This design was run with a modified .lib file in place of the original IHP SG13G2 PDK's. Gate delays, capacitances and power were changed (see the excerpt below), so these are not the results of the original IHP SG13G2. The PDK's .lef, .gds and wire RC files are unchanged.

<file path="src/rtl/fib_index_finder_if.sv">
// Go/done handshake bundle shared by the Fibonacci generator and index finder.
interface fib_index_finder_if #(
  parameter int unsigned WIDTH     = 16,
  parameter int unsigned IDX_WIDTH = 5
);
  logic                 go;
  logic [WIDTH-1:0]     numberIn;
  logic [IDX_WIDTH-1:0] indexOut;
  logic                 isFib;
  logic                 done;
  logic                 busy;

  // Requester side: issues go/numberIn, observes the result.
  modport master (
    output go,
    output numberIn,
    input  indexOut,
    input  isFib,
    input  done,
    input  busy
  );

  // Finder side: accepts go/numberIn, produces the result.
  modport slave (
    input  go,
    input  numberIn,
    output indexOut,
    output isFib,
    output done,
    output busy
  );
endinterface

</file>
<file path="src/rtl/fib_index_finder.sv">
// Iterative inverse Fibonacci: walks F(0), F(1), ... one term per clock until
// the running term reaches or passes the captured target, then reports the
// matching index (or the index of the largest smaller term) with a done pulse.
module fib_index_finder #(
  parameter int unsigned WIDTH     = 16,
  parameter int unsigned IDX_WIDTH = 5
) (
  input logic               clk,
  input logic               reset,
  fib_index_finder_if.slave bus
);

  // One extra bit so the first term above any WIDTH-bit target is representable.
  localparam int unsigned TW = WIDTH + 1;

  typedef enum logic {
    IDLE   = 1'b0,
    SEARCH = 1'b1
  } state_t;

  state_t               state_q;
  logic [WIDTH-1:0]     target_q;
  logic [TW-1:0]        a_q;
  logic [TW-1:0]        b_q;
  logic [IDX_WIDTH-1:0] idx_q;
  logic [IDX_WIDTH-1:0] index_q;
  logic                 is_fib_q;
  logic                 done_q;
  logic                 busy_q;

  logic [TW-1:0]        b_d;
  logic [IDX_WIDTH-1:0] idx_d;
  logic [IDX_WIDTH-1:0] idx_below_c;
  logic [TW-1:0]        target_ext_c;
  logic                 a_eq_c;
  logic                 a_gt_c;

  // Next term, next index and the comparison of the current term to the target.
  always_comb begin
    target_ext_c = TW'(target_q);
    b_d          = a_q + b_q;
    idx_d        = idx_q + IDX_WIDTH'(1);
    idx_below_c  = idx_q - IDX_WIDTH'(1);
    a_eq_c       = (a_q == target_ext_c);
    a_gt_c       = (a_q > target_ext_c);
  end

  // Control FSM, term registers and registered result outputs.
  always_ff @(posedge clk or posedge reset) begin
    if (reset) begin
      state_q  <= IDLE;
      target_q <= '0;
      a_q      <= '0;
      b_q      <= '0;
      idx_q    <= '0;
      index_q  <= '0;
      is_fib_q <= 1'b0;
      done_q   <= 1'b0;
      busy_q   <= 1'b0;
    end else begin
      done_q <= 1'b0;
      case (state_q)
        IDLE: begin
          if (bus.go) begin
            target_q <= bus.numberIn;
            a_q      <= '0;
            b_q      <= TW'(1);
            idx_q    <= '0;
            busy_q   <= 1'b1;
            state_q  <= SEARCH;
          end
        end
        SEARCH: begin
          if (a_eq_c) begin
            index_q  <= idx_q;
            is_fib_q <= 1'b1;
            done_q   <= 1'b1;
            busy_q   <= 1'b0;
            state_q  <= IDLE;
          end else if (a_gt_c) begin
            // a > target implies a > 0, so idx is at least 1 here.
            index_q  <= idx_below_c;
            is_fib_q <= 1'b0;
            done_q   <= 1'b1;
            busy_q   <= 1'b0;
            state_q  <= IDLE;
          end else begin
            a_q   <= b_q;
            b_q   <= b_d;
            idx_q <= idx_d;
          end
        end
        default: begin
          state_q <= IDLE;
          busy_q  <= 1'b0;
        end
      endcase
    end
  end

  // Drive the interface straight from the result registers.
  assign bus.indexOut = index_q;
  assign bus.isFib    = is_fib_q;
  assign bus.done     = done_q;
  assign bus.busy     = busy_q;

endmodule

</file>
<file path="src/flat_wrapper.sv">
// flat-port wrapper written by rule: the top's interface ports become plain ports
module fib_index_finder_flat 
#(
  parameter int unsigned WIDTH     = 16,
  parameter int unsigned IDX_WIDTH = 5
)
  (clk, reset, bus_go, bus_numberIn, bus_indexOut, bus_isFib, bus_done, bus_busy);
  fib_index_finder_if #(.WIDTH(WIDTH), .IDX_WIDTH(IDX_WIDTH)) bus_i ();
  input logic clk;
  input logic reset;
  input wire logic [$bits(bus_i.go)-1:0] bus_go;
  input wire logic [$bits(bus_i.numberIn)-1:0] bus_numberIn;
  output wire logic [$bits(bus_i.indexOut)-1:0] bus_indexOut;
  output wire logic [$bits(bus_i.isFib)-1:0] bus_isFib;
  output wire logic [$bits(bus_i.done)-1:0] bus_done;
  output wire logic [$bits(bus_i.busy)-1:0] bus_busy;
  assign bus_i.go = bus_go;
  assign bus_i.numberIn = bus_numberIn;
  assign bus_indexOut = bus_i.indexOut;
  assign bus_isFib = bus_i.isFib;
  assign bus_done = bus_i.done;
  assign bus_busy = bus_i.busy;
  fib_index_finder #(.WIDTH(WIDTH), .IDX_WIDTH(IDX_WIDTH)) u_core (.clk(clk), .reset(reset), .bus(bus_i));
endmodule
</file>
<file path="config.mk">
export PLATFORM = ihp-sg13g2
export DESIGN_NAME = fib_index_finder_flat
export DESIGN_NICKNAME = d
export VERILOG_FILES = /design/src/rtl/fib_index_finder_if.sv /design/src/rtl/fib_index_finder.sv /design/src/flat_wrapper.sv
export SDC_FILE = /design/constraint.sdc
export NUM_CORES = 1
export LEC_CHECK = 0
export ABC_CLOCK_PERIOD_IN_PS = 5200
export BUFFER_PORTS_ARGS = -buffer_cell sg13g2_buf_2
export CAP_MARGIN = 0
export CORE_MARGIN = 22
export CORE_UTILIZATION = 60
export DETAILED_ROUTE_END_ITERATION = 16
export LIB_FILES = /design/modified/sg13g2_stdcell_typ_1p20V_25C.lib
export PLACE_DENSITY_LB_ADDON = 0.25
export SLEW_MARGIN = 20
export SYNTH_ARGS = -nofsm -noshare
export SYNTH_HDL_FRONTEND = slang
export SYNTH_SLANG_ARGS = --single-unit
</file>
<file path="constraint.sdc">
create_clock -name clk -period 5.2 [get_ports clk]
set_input_delay 0.78 -clock clk [delete_from_list [all_inputs] [get_ports clk]]
set_output_delay 0.78 -clock clk [all_outputs]
set_load 0.005 [all_outputs]
</file>
<file path="ihp-sg13g2_excerpts/config.mk">
# Excerpt of ihp-sg13g2/config.mk
# A value set with ?= is a default, which the design's own settings replace.
export DONT_USE_CELLS += \
sg13g2_lgcp_1 \
sg13g2_sighold \
sg13g2_slgcp_1 \
sg13g2_dfrbp_2
export CORE_MARGIN ?= 17.5
export PLACE_DENSITY ?= 0.65
export MIN_ROUTING_LAYER    ?= Metal2
export MAX_ROUTING_LAYER    ?= Metal5
</file>
<file path="ihp-sg13g2_excerpts/tech.lef">
# Excerpt of ihp-sg13g2/lef/sg13g2_tech.lef
LAYER Metal2
  TYPE ROUTING ;
  DIRECTION VERTICAL ;
  PITCH 0.48 ;
  WIDTH 0.20 ;
END Metal2
LAYER Metal3
  TYPE ROUTING ;
  DIRECTION HORIZONTAL ;
  PITCH 0.42 ;
  WIDTH 0.20 ;
END Metal3
LAYER Metal4
  TYPE ROUTING ;
  DIRECTION VERTICAL ;
  PITCH 0.48 ;
  WIDTH 0.20 ;
END Metal4
LAYER Metal5
  TYPE ROUTING ;
  DIRECTION HORIZONTAL ;
  PITCH 0.42 ;
  WIDTH 0.20 ;
END Metal5
# Excerpt of ihp-sg13g2/lef/sg13g2_stdcell.lef
SITE CoreSite
  CLASS CORE ;
  SIZE 0.48 BY 3.78 ;
END CoreSite
</file>
<file path="ihp-sg13g2_excerpts/setRC.tcl">
# Excerpt of ihp-sg13g2/setRC.tcl
# Resistance in kohm and capacitance in pF, per um of wire. Final timing uses extracted values instead.
set_layer_rc -layer Metal2 -resistance 2.53519E-03 -capacitance 1.69121E-04
set_layer_rc -layer Metal3 -resistance 1.54329E-03 -capacitance 1.82832E-04
set_layer_rc -layer Metal4 -resistance 6.31424E-04 -capacitance 1.66454E-04
set_layer_rc -layer Metal5 -resistance 6.84051E-04 -capacitance 8.57431E-05
set_wire_rc -signal -resistance 2.07259E-03 -capacitance 1.73072E-04
set_wire_rc -clock -resistance 2.48603E-03 -capacitance 1.44812E-04
</file>
<file path="ihp-sg13g2_excerpts/modified/cells.lib">
/* Modified .lib (not the original IHP SG13G2 values) */
/* Excerpt of the modified library that the flow read. It holds, for a selection of cell families,
   the type with the most total area after synthesis. Some cells of the worst setup path after
   layout are included. Some of that path's arcs have their delay table, with only the index points
   near the path's slews and loads. Where several tables fit an arc's edges, the slowest sets its
   delay; tables that set no delay on this path are left out. Further tables are examples, with
   their first few index points only. Everything else is left out. */
/* /design/modified/sg13g2_stdcell_typ_1p20V_25C.lib (modified) */
library (sg13g2_stdcell_typ_1p20V_25C) {
  delay_model : table_lookup;
  capacitive_load_unit (1,pf);
  leakage_power_unit : "1pW";
  time_unit : "1ns";
  voltage_unit : "1V";
  nom_voltage : 1.2;
  power_lut_template (POWER_7x7ds1) {
    variable_1 : input_transition_time;
    variable_2 : total_output_net_capacitance;
  }
  lu_table_template (TIMING_DELAY_7x7ds1) {
    variable_1 : input_net_transition;
    variable_2 : total_output_net_capacitance;
  }
  power_lut_template (passive_POWER_7x1ds1) {
    variable_1 : input_transition_time;
  }
  cell (sg13g2_a21o_1) {
    area : 12.7008;
    cell_leakage_power : 188.372;
    pin (X) {
      direction : "output";
      function : "((A1*A2)+B1)";
    }
    pin (A1) {
      direction : "input";
      capacitance : 0.00206536;
      rise_capacitance : 0.00205958;
      fall_capacitance : 0.00207114;
    }
    pin (A2) {
      direction : "input";
      capacitance : 0.00213358;
      rise_capacitance : 0.00216706;
      fall_capacitance : 0.00210009;
    }
    pin (B1) {
      direction : "input";
      capacitance : 0.00200004;
      rise_capacitance : 0.00204893;
      fall_capacitance : 0.00195116;
    }
  }
  cell (sg13g2_a221oi_1) {
    area : 14.5152;
    pin (Y) {
      direction : "output";
      function : "!((A1*A2)+(B1*B2)+C1)";
      timing () {
        related_pin : "C1";
        timing_sense : negative_unate;
        timing_type : combinational;
        when : "(!A1 * !A2 * B1 * !B2)";
        cell_rise (TIMING_DELAY_7x7ds1) {
          index_1 ("0.0186, 0.0966");
          index_2 ("0.001, 0.0234");
          values ( \
            "0.0857779, 0.321318", \
            "0.125819, 0.366854" \
          );
        }
      }
    }
    pin (A1) {
      direction : "input";
      capacitance : 0.00225458;
      rise_capacitance : 0.00223535;
      fall_capacitance : 0.00227381;
    }
    pin (A2) {
      direction : "input";
      capacitance : 0.00228188;
      rise_capacitance : 0.00231858;
      fall_capacitance : 0.00224518;
    }
    pin (B1) {
      direction : "input";
      capacitance : 0.00222264;
      rise_capacitance : 0.00221632;
      fall_capacitance : 0.00222897;
    }
    pin (B2) {
      direction : "input";
      capacitance : 0.00229565;
      rise_capacitance : 0.00234479;
      fall_capacitance : 0.00224651;
    }
    pin (C1) {
      direction : "input";
      capacitance : 0.00217048;
      rise_capacitance : 0.00222936;
      fall_capacitance : 0.00211161;
    }
  }
  cell (sg13g2_and2_1) {
    area : 9.072;
    cell_leakage_power : 130.73;
    pin (X) {
      direction : "output";
      function : "(A*B)";
      timing () {
        related_pin : "A";
        timing_sense : positive_unate;
        timing_type : combinational;
        cell_rise (TIMING_DELAY_7x7ds1) {
          index_1 ("0.0186, 0.0966, 0.174");
          index_2 ("0.001, 0.0234, 0.039");
          values ( \
            "0.0828719, 0.168853, 0.223481", \
            "0.123109, 0.210306, 0.26484", \
            "0.149514, 0.237744, 0.29256" \
          );
        }
      }
    }
    pin (A) {
      direction : "input";
      capacitance : 0.0021866;
      rise_capacitance : 0.00218816;
      fall_capacitance : 0.00218504;
    }
    pin (B) {
      direction : "input";
      capacitance : 0.00218106;
      rise_capacitance : 0.00222697;
      fall_capacitance : 0.00213516;
    }
  }
  cell (sg13g2_buf_1) {
    area : 7.2576;
    cell_leakage_power : 214.015;
    pin (X) {
      direction : "output";
      function : "A";
      timing () {
        related_pin : "A";
        timing_sense : positive_unate;
        timing_type : combinational;
        cell_rise (TIMING_DELAY_7x7ds1) {
          index_1 ("0.0186, 0.0966, 0.174, 0.3294");
          index_2 ("0.001, 0.0234, 0.039");
          values ( \
            "0.0611321, 0.141837, 0.195436", \
            "0.102058, 0.18355, 0.237236", \
            "0.127659, 0.210058, 0.263642", \
            "0.163477, 0.249326, 0.302809" \
          );
        }
      }
    }
    pin (A) {
      direction : "input";
      capacitance : 0.00158437;
      rise_capacitance : 0.00160491;
      fall_capacitance : 0.00156383;
    }
  }
  cell (sg13g2_dfrbpq_1) {
    area : 48.9888;
    cell_leakage_power : 525.831;
    pin (Q) {
      direction : "output";
      function : "IQ";
      timing () {
        related_pin : "CLK";
        timing_sense : non_unate;
        timing_type : rising_edge;
        cell_fall (TIMING_DELAY_7x7ds1) {
          index_1 ("0.0186, 0.0966");
          index_2 ("0.001, 0.0234");
          values ( \
            "0.128057, 0.173568", \
            "0.159272, 0.204888" \
          );
        }
      }
    }
    pin (CLK) {
      direction : "input";
      capacitance : 0.00229883;
      rise_capacitance : 0.00246456;
      fall_capacitance : 0.00210549;
      internal_power () {
        rise_power (passive_POWER_7x1ds1) {
          index_1 ("0.0186, 0.0966");
          values ( \
            "0.0166807, 0.0160974" \
          );
        }
      }
    }
    pin (D) {
      direction : "input";
      capacitance : 0.00117828;
      rise_capacitance : 0.00116991;
      fall_capacitance : 0.00118667;
    }
    pin (RESET_B) {
      direction : "input";
      capacitance : 0.00422193;
      rise_capacitance : 0.00423017;
      fall_capacitance : 0.00421506;
    }
    ff (IQ,IQN) {
      clear : "RESET_B'";
      clocked_on : "CLK";
      next_state : "D";
    }
  }
  cell (sg13g2_inv_1) {
    area : 5.4432;
    cell_leakage_power : 83.1642;
    pin (Y) {
      direction : "output";
      function : "!(A)";
      timing () {
        related_pin : "A";
        timing_sense : negative_unate;
        timing_type : combinational;
        cell_rise (TIMING_DELAY_7x7ds1) {
          index_1 ("0.0186, 0.0966, 0.174");
          index_2 ("0.001, 0.0234");
          values ( \
            "0.0316696, 0.130741", \
            "0.0613434, 0.196164", \
            "0.0761673, 0.247986" \
          );
        }
      }
    }
    pin (A) {
      direction : "input";
      capacitance : 0.00217926;
      rise_capacitance : 0.00221859;
      fall_capacitance : 0.00213994;
    }
  }
  cell (sg13g2_mux2_1) {
    area : 18.144;
    cell_leakage_power : 305.46;
    pin (X) {
      direction : "output";
      function : "(!S*A0)+(S*A1)";
      timing () {
        related_pin : "A0";
        timing_sense : positive_unate;
        timing_type : combinational;
        cell_rise (TIMING_DELAY_7x7ds1) {
          index_1 ("0.0186, 0.0966");
          index_2 ("0.001, 0.0234, 0.039");
          values ( \
            "0.102647, 0.1944, 0.252074", \
            "0.148788, 0.240974, 0.298773" \
          );
        }
      }
    }
    pin (A0) {
      direction : "input";
      capacitance : 0.00230786;
      rise_capacitance : 0.0023431;
      fall_capacitance : 0.00227261;
    }
    pin (A1) {
      direction : "input";
      capacitance : 0.00239423;
      rise_capacitance : 0.00242933;
      fall_capacitance : 0.00235913;
    }
    pin (S) {
      direction : "input";
      capacitance : 0.00419176;
      rise_capacitance : 0.00423017;
      fall_capacitance : 0.00415334;
    }
  }
  cell (sg13g2_nand2_1) {
    area : 7.2576;
    cell_leakage_power : 75.5584;
    pin (Y) {
      direction : "output";
      function : "!(A*B)";
      internal_power () {
        related_pin : "B";
        rise_power (POWER_7x7ds1) {
          index_1 ("0.0186, 0.0966");
          index_2 ("0.001, 0.0234");
          values ( \
            "0.00205242, 0.00220766", \
            "0.00189191, 0.00206443" \
          );
        }
      }
    }
    pin (A) {
      direction : "input";
      capacitance : 0.00253962;
      rise_capacitance : 0.00257632;
      fall_capacitance : 0.00250291;
    }
    pin (B) {
      direction : "input";
      capacitance : 0.00262075;
      rise_capacitance : 0.00272451;
      fall_capacitance : 0.00251698;
    }
  }
  cell (sg13g2_nand3_1) {
    area : 9.072;
    pin (Y) {
      direction : "output";
      function : "!(A*B*C)";
      timing () {
        related_pin : "A";
        timing_sense : negative_unate;
        timing_type : combinational;
        cell_rise (TIMING_DELAY_7x7ds1) {
          index_1 ("0.0186, 0.0966");
          index_2 ("0.001, 0.0234, 0.039");
          values ( \
            "0.0322794, 0.112628, 0.167109", \
            "0.0621107, 0.166784, 0.223016" \
          );
        }
      }
    }
    pin (A) {
      direction : "input";
      capacitance : 0.0025342;
      rise_capacitance : 0.00256585;
      fall_capacitance : 0.00250254;
    }
    pin (B) {
      direction : "input";
      capacitance : 0.00264835;
      rise_capacitance : 0.00274112;
      fall_capacitance : 0.00255558;
    }
    pin (C) {
      direction : "input";
      capacitance : 0.00262167;
      rise_capacitance : 0.00272822;
      fall_capacitance : 0.00251512;
    }
  }
  cell (sg13g2_nor3_1) {
    area : 9.072;
    cell_leakage_power : 83.674;
    pin (Y) {
      direction : "output";
      function : "!(A+B+C)";
      timing () {
        related_pin : "B";
        timing_sense : negative_unate;
        timing_type : combinational;
        cell_rise (TIMING_DELAY_7x7ds1) {
          index_1 ("0.0186, 0.0966, 0.174");
          index_2 ("0.001, 0.0234, 0.039");
          values ( \
            "0.0877344, 0.332303, 0.500523", \
            "0.118674, 0.36764, 0.536312", \
            "0.13828, 0.399914, 0.568686" \
          );
        }
      }
    }
    pin (A) {
      direction : "input";
      capacitance : 0.00258944;
      rise_capacitance : 0.00255431;
      fall_capacitance : 0.00262457;
    }
    pin (B) {
      direction : "input";
      capacitance : 0.00259914;
      rise_capacitance : 0.00259088;
      fall_capacitance : 0.00260742;
    }
    pin (C) {
      direction : "input";
      capacitance : 0.00249293;
      rise_capacitance : 0.00255951;
      fall_capacitance : 0.00242635;
    }
  }
  cell (sg13g2_o21ai_1) {
    area : 9.072;
    cell_leakage_power : 144.37;
    pin (Y) {
      direction : "output";
      function : "!((A1+A2)*B1)";
      timing () {
        related_pin : "A2";
        timing_sense : negative_unate;
        timing_type : combinational;
        cell_fall (TIMING_DELAY_7x7ds1) {
          index_1 ("0.0966, 0.174");
          index_2 ("0.001, 0.0234");
          values ( \
            "0.0738274, 0.199114", \
            "0.0888201, 0.233229" \
          );
        }
      }
      internal_power () {
        related_pin : "B1";
        rise_power (POWER_7x7ds1) {
          index_1 ("0.0186, 0.0966");
          index_2 ("0.001, 0.0234, 0.039");
          values ( \
            "0.00193328, 0.00251954, 0.00251084", \
            "0.0017582, 0.0022501, 0.00229459" \
          );
        }
      }
    }
    pin (A1) {
      direction : "input";
      capacitance : 0.00300068;
      rise_capacitance : 0.00308312;
      fall_capacitance : 0.00291824;
    }
    pin (A2) {
      direction : "input";
      capacitance : 0.00297313;
      rise_capacitance : 0.00313951;
      fall_capacitance : 0.00280676;
    }
    pin (B1) {
      direction : "input";
      capacitance : 0.00285657;
      rise_capacitance : 0.00293666;
      fall_capacitance : 0.00277648;
    }
  }
  cell (sg13g2_or2_1) {
    area : 9.072;
    cell_leakage_power : 186.13;
    pin (X) {
      direction : "output";
      function : "(A+B)";
      timing () {
        related_pin : "A";
        timing_sense : positive_unate;
        timing_type : combinational;
        cell_rise (TIMING_DELAY_7x7ds1) {
          index_1 ("0.0186, 0.0966");
          index_2 ("0.001, 0.0234, 0.039");
          values ( \
            "0.0479117, 0.10399, 0.140908", \
            "0.0795008, 0.136024, 0.172987" \
          );
        }
      }
    }
    pin (A) {
      direction : "input";
      capacitance : 0.00232062;
      rise_capacitance : 0.00231174;
      fall_capacitance : 0.0023295;
    }
    pin (B) {
      direction : "input";
      capacitance : 0.00215929;
      rise_capacitance : 0.00220802;
      fall_capacitance : 0.00211055;
    }
  }
  cell (sg13g2_xnor2_1) {
    area : 14.5152;
    cell_leakage_power : 257.092;
    pin (Y) {
      direction : "output";
      function : "!(A^B)";
      timing () {
        related_pin : "A";
        timing_sense : non_unate;
        timing_type : combinational;
        cell_rise (TIMING_DELAY_7x7ds1) {
          index_1 ("0.0186, 0.0966, 0.174");
          index_2 ("0.001, 0.0234, 0.039");
          values ( \
            "0.0728908, 0.249796, 0.370305", \
            "0.109797, 0.292901, 0.413898", \
            "0.132723, 0.330132, 0.452174" \
          );
        }
      }
    }
    pin (A) {
      direction : "input";
      capacitance : 0.00455365;
      rise_capacitance : 0.00458053;
      fall_capacitance : 0.00452677;
    }
    pin (B) {
      direction : "input";
      capacitance : 0.00412153;
      rise_capacitance : 0.00413878;
      fall_capacitance : 0.00410428;
    }
  }
}
</file>
The following results are with the modified .lib, not the original.
The excerpt's cells in the synthesized netlist
- instances and area (cell ; count ; total area (um2)):
    dfrbpq_1 ; 64 ; 3135.3
    o21ai_1 ; 51 ; 462.7
    nand2_1 ; 52 ; 377.4
    mux2_1 ; 17 ; 308.4
    xnor2_1 ; 19 ; 275.8
    a21o_1 ; 21 ; 266.7
    buf_1 ; 35 ; 254.0
    nor3_1 ; 21 ; 190.5
    inv_1 ; 29 ; 157.9
    nand3_1 ; 15 ; 136.1
    a221oi_1 ; 7 ; 101.6
    and2_1 ; 8 ; 72.6
    or2_1 ; 7 ; 63.5
    types not in the excerpt (19) ; 123 ; 1251.6
    all cells ; 469 ; 7054.0

Cell delays on the worst setup path of the routed design
Extracted parasitics: loads include the wires, and delays are computed at the effective capacitance, not at the whole load.
- path type: reg2reg
- clock arrival at the launching flip-flop: 0.3737 ns
- arcs (cell ; timing arc ; edges ; input wire delay (ns) ; slew at the input (ns) ; fanout ; output load (pF) ; cell delay (ns)):
    dfrbpq_1 ; CLK to Q ; rise to fall ; 0.0000 ; 0.0378 ; 5 ; 0.0230 ; 0.1802
    inv_1 ; A to Y ; fall to rise ; 0.0003 ; 0.0640 ; 4 ; 0.0173 ; 0.1359
    o21ai_1 ; A2 to Y ; rise to fall ; 0.0001 ; 0.1288 ; 1 ; 0.0055 ; 0.1066
    nor3_1 ; B to Y ; fall to rise ; 0.0000 ; 0.0630 ; 3 ; 0.0120 ; 0.2266
    nand2_1 ; A to Y ; rise to fall ; 0.0001 ; 0.2242 ; 1 ; 0.0029 ; 0.1059
    a221oi_1 ; C1 to Y ; fall to rise ; 0.0000 ; 0.0787 ; 1 ; 0.0065 ; 0.1757
    o21ai_1 ; B1 to Y ; rise to fall ; 0.0001 ; 0.2082 ; 2 ; 0.0059 ; 0.1147
    a21oi_1 ; A2 to Y ; fall to rise ; 0.0001 ; 0.0882 ; 6 ; 0.0194 ; 0.2704
    buf_1 ; A to X ; rise to rise ; 0.0001 ; 0.2663 ; 5 ; 0.0184 ; 0.2145
    buf_1 ; A to X ; rise to rise ; 0.0002 ; 0.1059 ; 8 ; 0.0339 ; 0.2226
    buf_1 ; A to X ; rise to rise ; 0.0005 ; 0.1771 ; 6 ; 0.0232 ; 0.2098
    nand2_1 ; B to Y ; rise to fall ; 0.0002 ; 0.1251 ; 1 ; 0.0042 ; 0.1018
    a21o_1 ; B1 to X ; fall to fall ; 0.0000 ; 0.0589 ; 1 ; 0.0038 ; 0.1622
    nand3_1 ; A to Y ; fall to rise ; 0.0000 ; 0.0420 ; 1 ; 0.0029 ; 0.0486
- data arrival time: 2.6511 ns
- required time: 5.4721 ns
- setup slack: 2.8209 ns

The following results are with the modified .lib, not the original.
==> impl_metrics.json <==
{
  "period_needed_ns": 2.38,
  "clkTransAtPathRegs_ns": 0.04,
  "relSlewSlack": 0.844,
  "groute.layer.metal3.usage": 0.104,
  "dpl_worst_slack_ns": 2.87,
  "core_area_sq_mm": 0.0114,
  "cts_tree": "done",
  "ant_nets": 0,
  "status": "finished with violations",
  "dieArea_sq_mm": 0.0232,
  "grt_max_degree": 17,
  "postSynthAreaPerCell_sq_um": 15.0,
  "worstPathArrival_ns": 2.65,
  "routed_wirelength_mm": 11.6,
  "rows": 28,
  "h-tree-depth": 4,
  "min_from": "u_core.bus.indexOut[1]$_DFFE_PP0P_",
  "synth-seq-area-share": 0.444,
  "grt_pass1_vias": 3064,
  "drt_iter0_drc": 196,
  "gp_congestion": 0.482,
  "p_leak_uw": 0.289,
  "grt_overflow_total": 0,
  "io_pins": 27,
  "crit_buf_inv": 4,
  "criticalPathCategory": "flop to flop",
  "vdd_drop_max_v": 0.00387,
  "fin_crit_sh": 0.458,
  "wire_per_inst_um": 23.6,
  "grt_pass1_wl_mm": 19.0,
  "path_max_fanout": 8,
  "use_metal2": 0.188,
  "start_kind": "flop",
  "fin_setup_tns_ns": 0,
  "finalWorstSetupSlack_ns": 2.82,
  "fanout_violations": 1,
  "maxCapViolations": 0,
  "drive_above_1_share": 0.0935,
  "violations": "max-fanout violations",
  "cp_common_cell": "buf_1",
  "power-per-cell-area_mw_per_mm2": 404,
  "ys_types": 32,
  "cts_sinks": 64,
  "path_cells": "inv_1 -> o21ai_1 -> nor3_1 -> nand2_1 -> a221oi_1 -> o21ai_1 -> a21oi_1 -> buf_1 -> buf_1 -> buf_1 -> nand2_1 -> a21o_1 -> nand3_1",
  "die_h_um": 152,
  "timing.rr.start": "u_core.a_q[14]$_DFFE_PP0P_",
  "cp.required_ns": 5.47,
  "syn_to_final_growth_pct": 5.86,
  "drt_first_pass_iters": 4,
  "yosys_warnings": 1,
  "synth_cells": 469,
  "cts_resized": 0,
  "crit_path_start": "u_core.a_q[14]$_DFFE_PP0P_",
  "diodes": 0,
  "postCtsSetupBuffers": 0,
  "crit_path_end_kind": "flop",
  "worst_path_max_delay_cell": "a21oi_1",
  "antenna_found_initial": 0,
  "tapCellCount": 0,
  "start_util": 0.617,
  "nets": 513,
  "clk_latency_ns": 0.37,
  "tightest_slew_ns": 0.391,
  "cts-hold-fix-buffers": 0,
  "yosys_register_bits": 64,
  "root_buffer": "buf_4",
  "grt_usage": 0.0711,
  "busiest_layer": "Metal2",
  "via_count": 3179,
  "metal4_usage": 0.00236,
  "numCtsBuffers": 17,
  "die-width_um": 152,
  "drc": 0,
  "synth.cell_area_sq_mm": 0.00705,
  "crit_family": "compound AO/OA/AOI/OAI gates",
  "io_buffers": 26,
  "rsz0062_at_grt": "false",
  "critPathMaxStageDelay_ns": 0.27,
  "dp_hpwl_mm": 9.07,
  "synthesis.nets": 488,
  "hold_class": "flop to flop",
  "setup_violations": 0,
  "fmax_ghz": 0.420,
  "clk_path_buf_depth": 2,
  "drv_slew": 0,
  "skew_ns": 0.00410,
  "fill_cells": 592,
  "hold_viol_final": 0,
  "vias_per_cell": 6.46
}
## metal layers
metal | share of wire | wire (um) | up-vias
Metal5 | 0 | 0 | -
Metal4 | 0.056 | 653 | 0
Metal3 | 0.41 | 4750 | 98
Metal2 | 0.53 | 6210 | 1408
Metal1 | - | - | 1673
## report_power, final
part | internal (uW) | switching, uW
Sequential | 1440 | 119
Combinational | 515 | 386
Clock | 441 | 111
## worst paths after layout
check | end | slack (ns) | cells past startpoint
max | u_core.b_q[14]$_DFFE_PP0P_ | 2.82 | 13
max in group asynchronous | u_core.b_q[10]$_DFFE_PP0P_ | 3.61 | 5
min | u_core.bus.indexOut[1]$_DFFE_PP0P_ | 0.26 | 2
min in group asynchronous | u_core.target_q[5]$_DFFE_PP0P_ | 0.74 | 2
min reg2reg | u_core.bus.indexOut[1]$_DFFE_PP0P_ | 0.26 | 2
max reg2reg | u_core.b_q[14]$_DFFE_PP0P_ | 2.82 | 13
## Yosys cell counts, drive strengths merged
library cell | n | area share
dfrbpq | 64 | 0.44
a21oi | 15 | 0.020
buf | 51 | 0.062
or3 | 2 | 0.0036
nor2 | 19 | 0.020
xnor2 | 19 | 0.039
o21ai | 51 | 0.066
and4 | 3 | 0.0062
nand3 | 15 | 0.019
and2 | 9 | 0.012
or4 | 1 | 0.0021
mux2 | 17 | 0.044
a21o | 21 | 0.038
nor4 | 4 | 0.0077
xor2 | 5 | 0.010
nand4 | 8 | 0.012
a221oi | 7 | 0.014
nand2b | 17 | 0.022
and3 | 2 | 0.0036
or2 | 7 | 0.0090
inv | 29 | 0.022
nand3b | 3 | 0.0054
a22oi | 9 | 0.014
nor2b | 18 | 0.023
nor3 | 21 | 0.027
nand2 | 52 | 0.054
## metrics by stage
| stage | cells | instance area, sq um | hold WS, ns | utilization | power [uW] |
|---|---|---|---|---|---|
| 2_1_floorplan | 469 | 7050 | 0.244 | - | 2340 |
| 3_5_place_dp | 475 | 7080 | 0.252 | 0.619 | 2470 |
| 6_report | 492 | 7470 | 0.259 | 0.653 | 3020 |
| 3_3_place_gp | 475 | 7080 | 0.246 | 0.619 | 2440 |
| 5_1_grt | 492 | 7470 | 0.280 | 0.653 | 3160 |
| 4_1_cts | 492 | 7470 | 0.261 | 0.653 | 3030 |
## layout by cell type, fill, tap and decap left out, drive strengths merged, types with 17 or more instances in the layout
cell type,count
a21o,21
buf,74
dfrbpq,64
inv,29
mux2,17
nand2,52
nand2b,17
nor2,19
nor2b,18
nor3,21
o21ai,51
xnor2,19
## state kept, by name, summed over array words and instances (netlist names)
register,flops
u_core.idx_q,5
u_core.bus.busy,1
u_core.target_q,16
u_core.a_q,17
u_core.bus.isFib,1
u_core.bus.done,1
u_core.bus.indexOut,5
u_core.state_q,1
u_core.b_q,17
## tightest hold or removal path, stage by stage, from the launching register on
cell      delay, ns
dfrbpq_1       0.14
nand2_1        0.04
o21ai_1        0.05
## logic make-up after synthesis
logic type / synth area share
and+or+nand+nor: 0.226
AOI/OAI and AO/OA: 0.152
buffers and inverters: 0.0846
DFF: 0.444
xor gates and xnor gates: 0.0494
muxes: 0.0437
## area by class of cell
cell class,count,area [sq um],share of cell area
clock buffer,17,392,0.0525
inverter,29,158,0.0211
multi-input combinational,325,3320,0.445
sequential,64,3140,0.420
timing repair buffer,57,461,0.0617
Power figures use the tool's default switching activity.
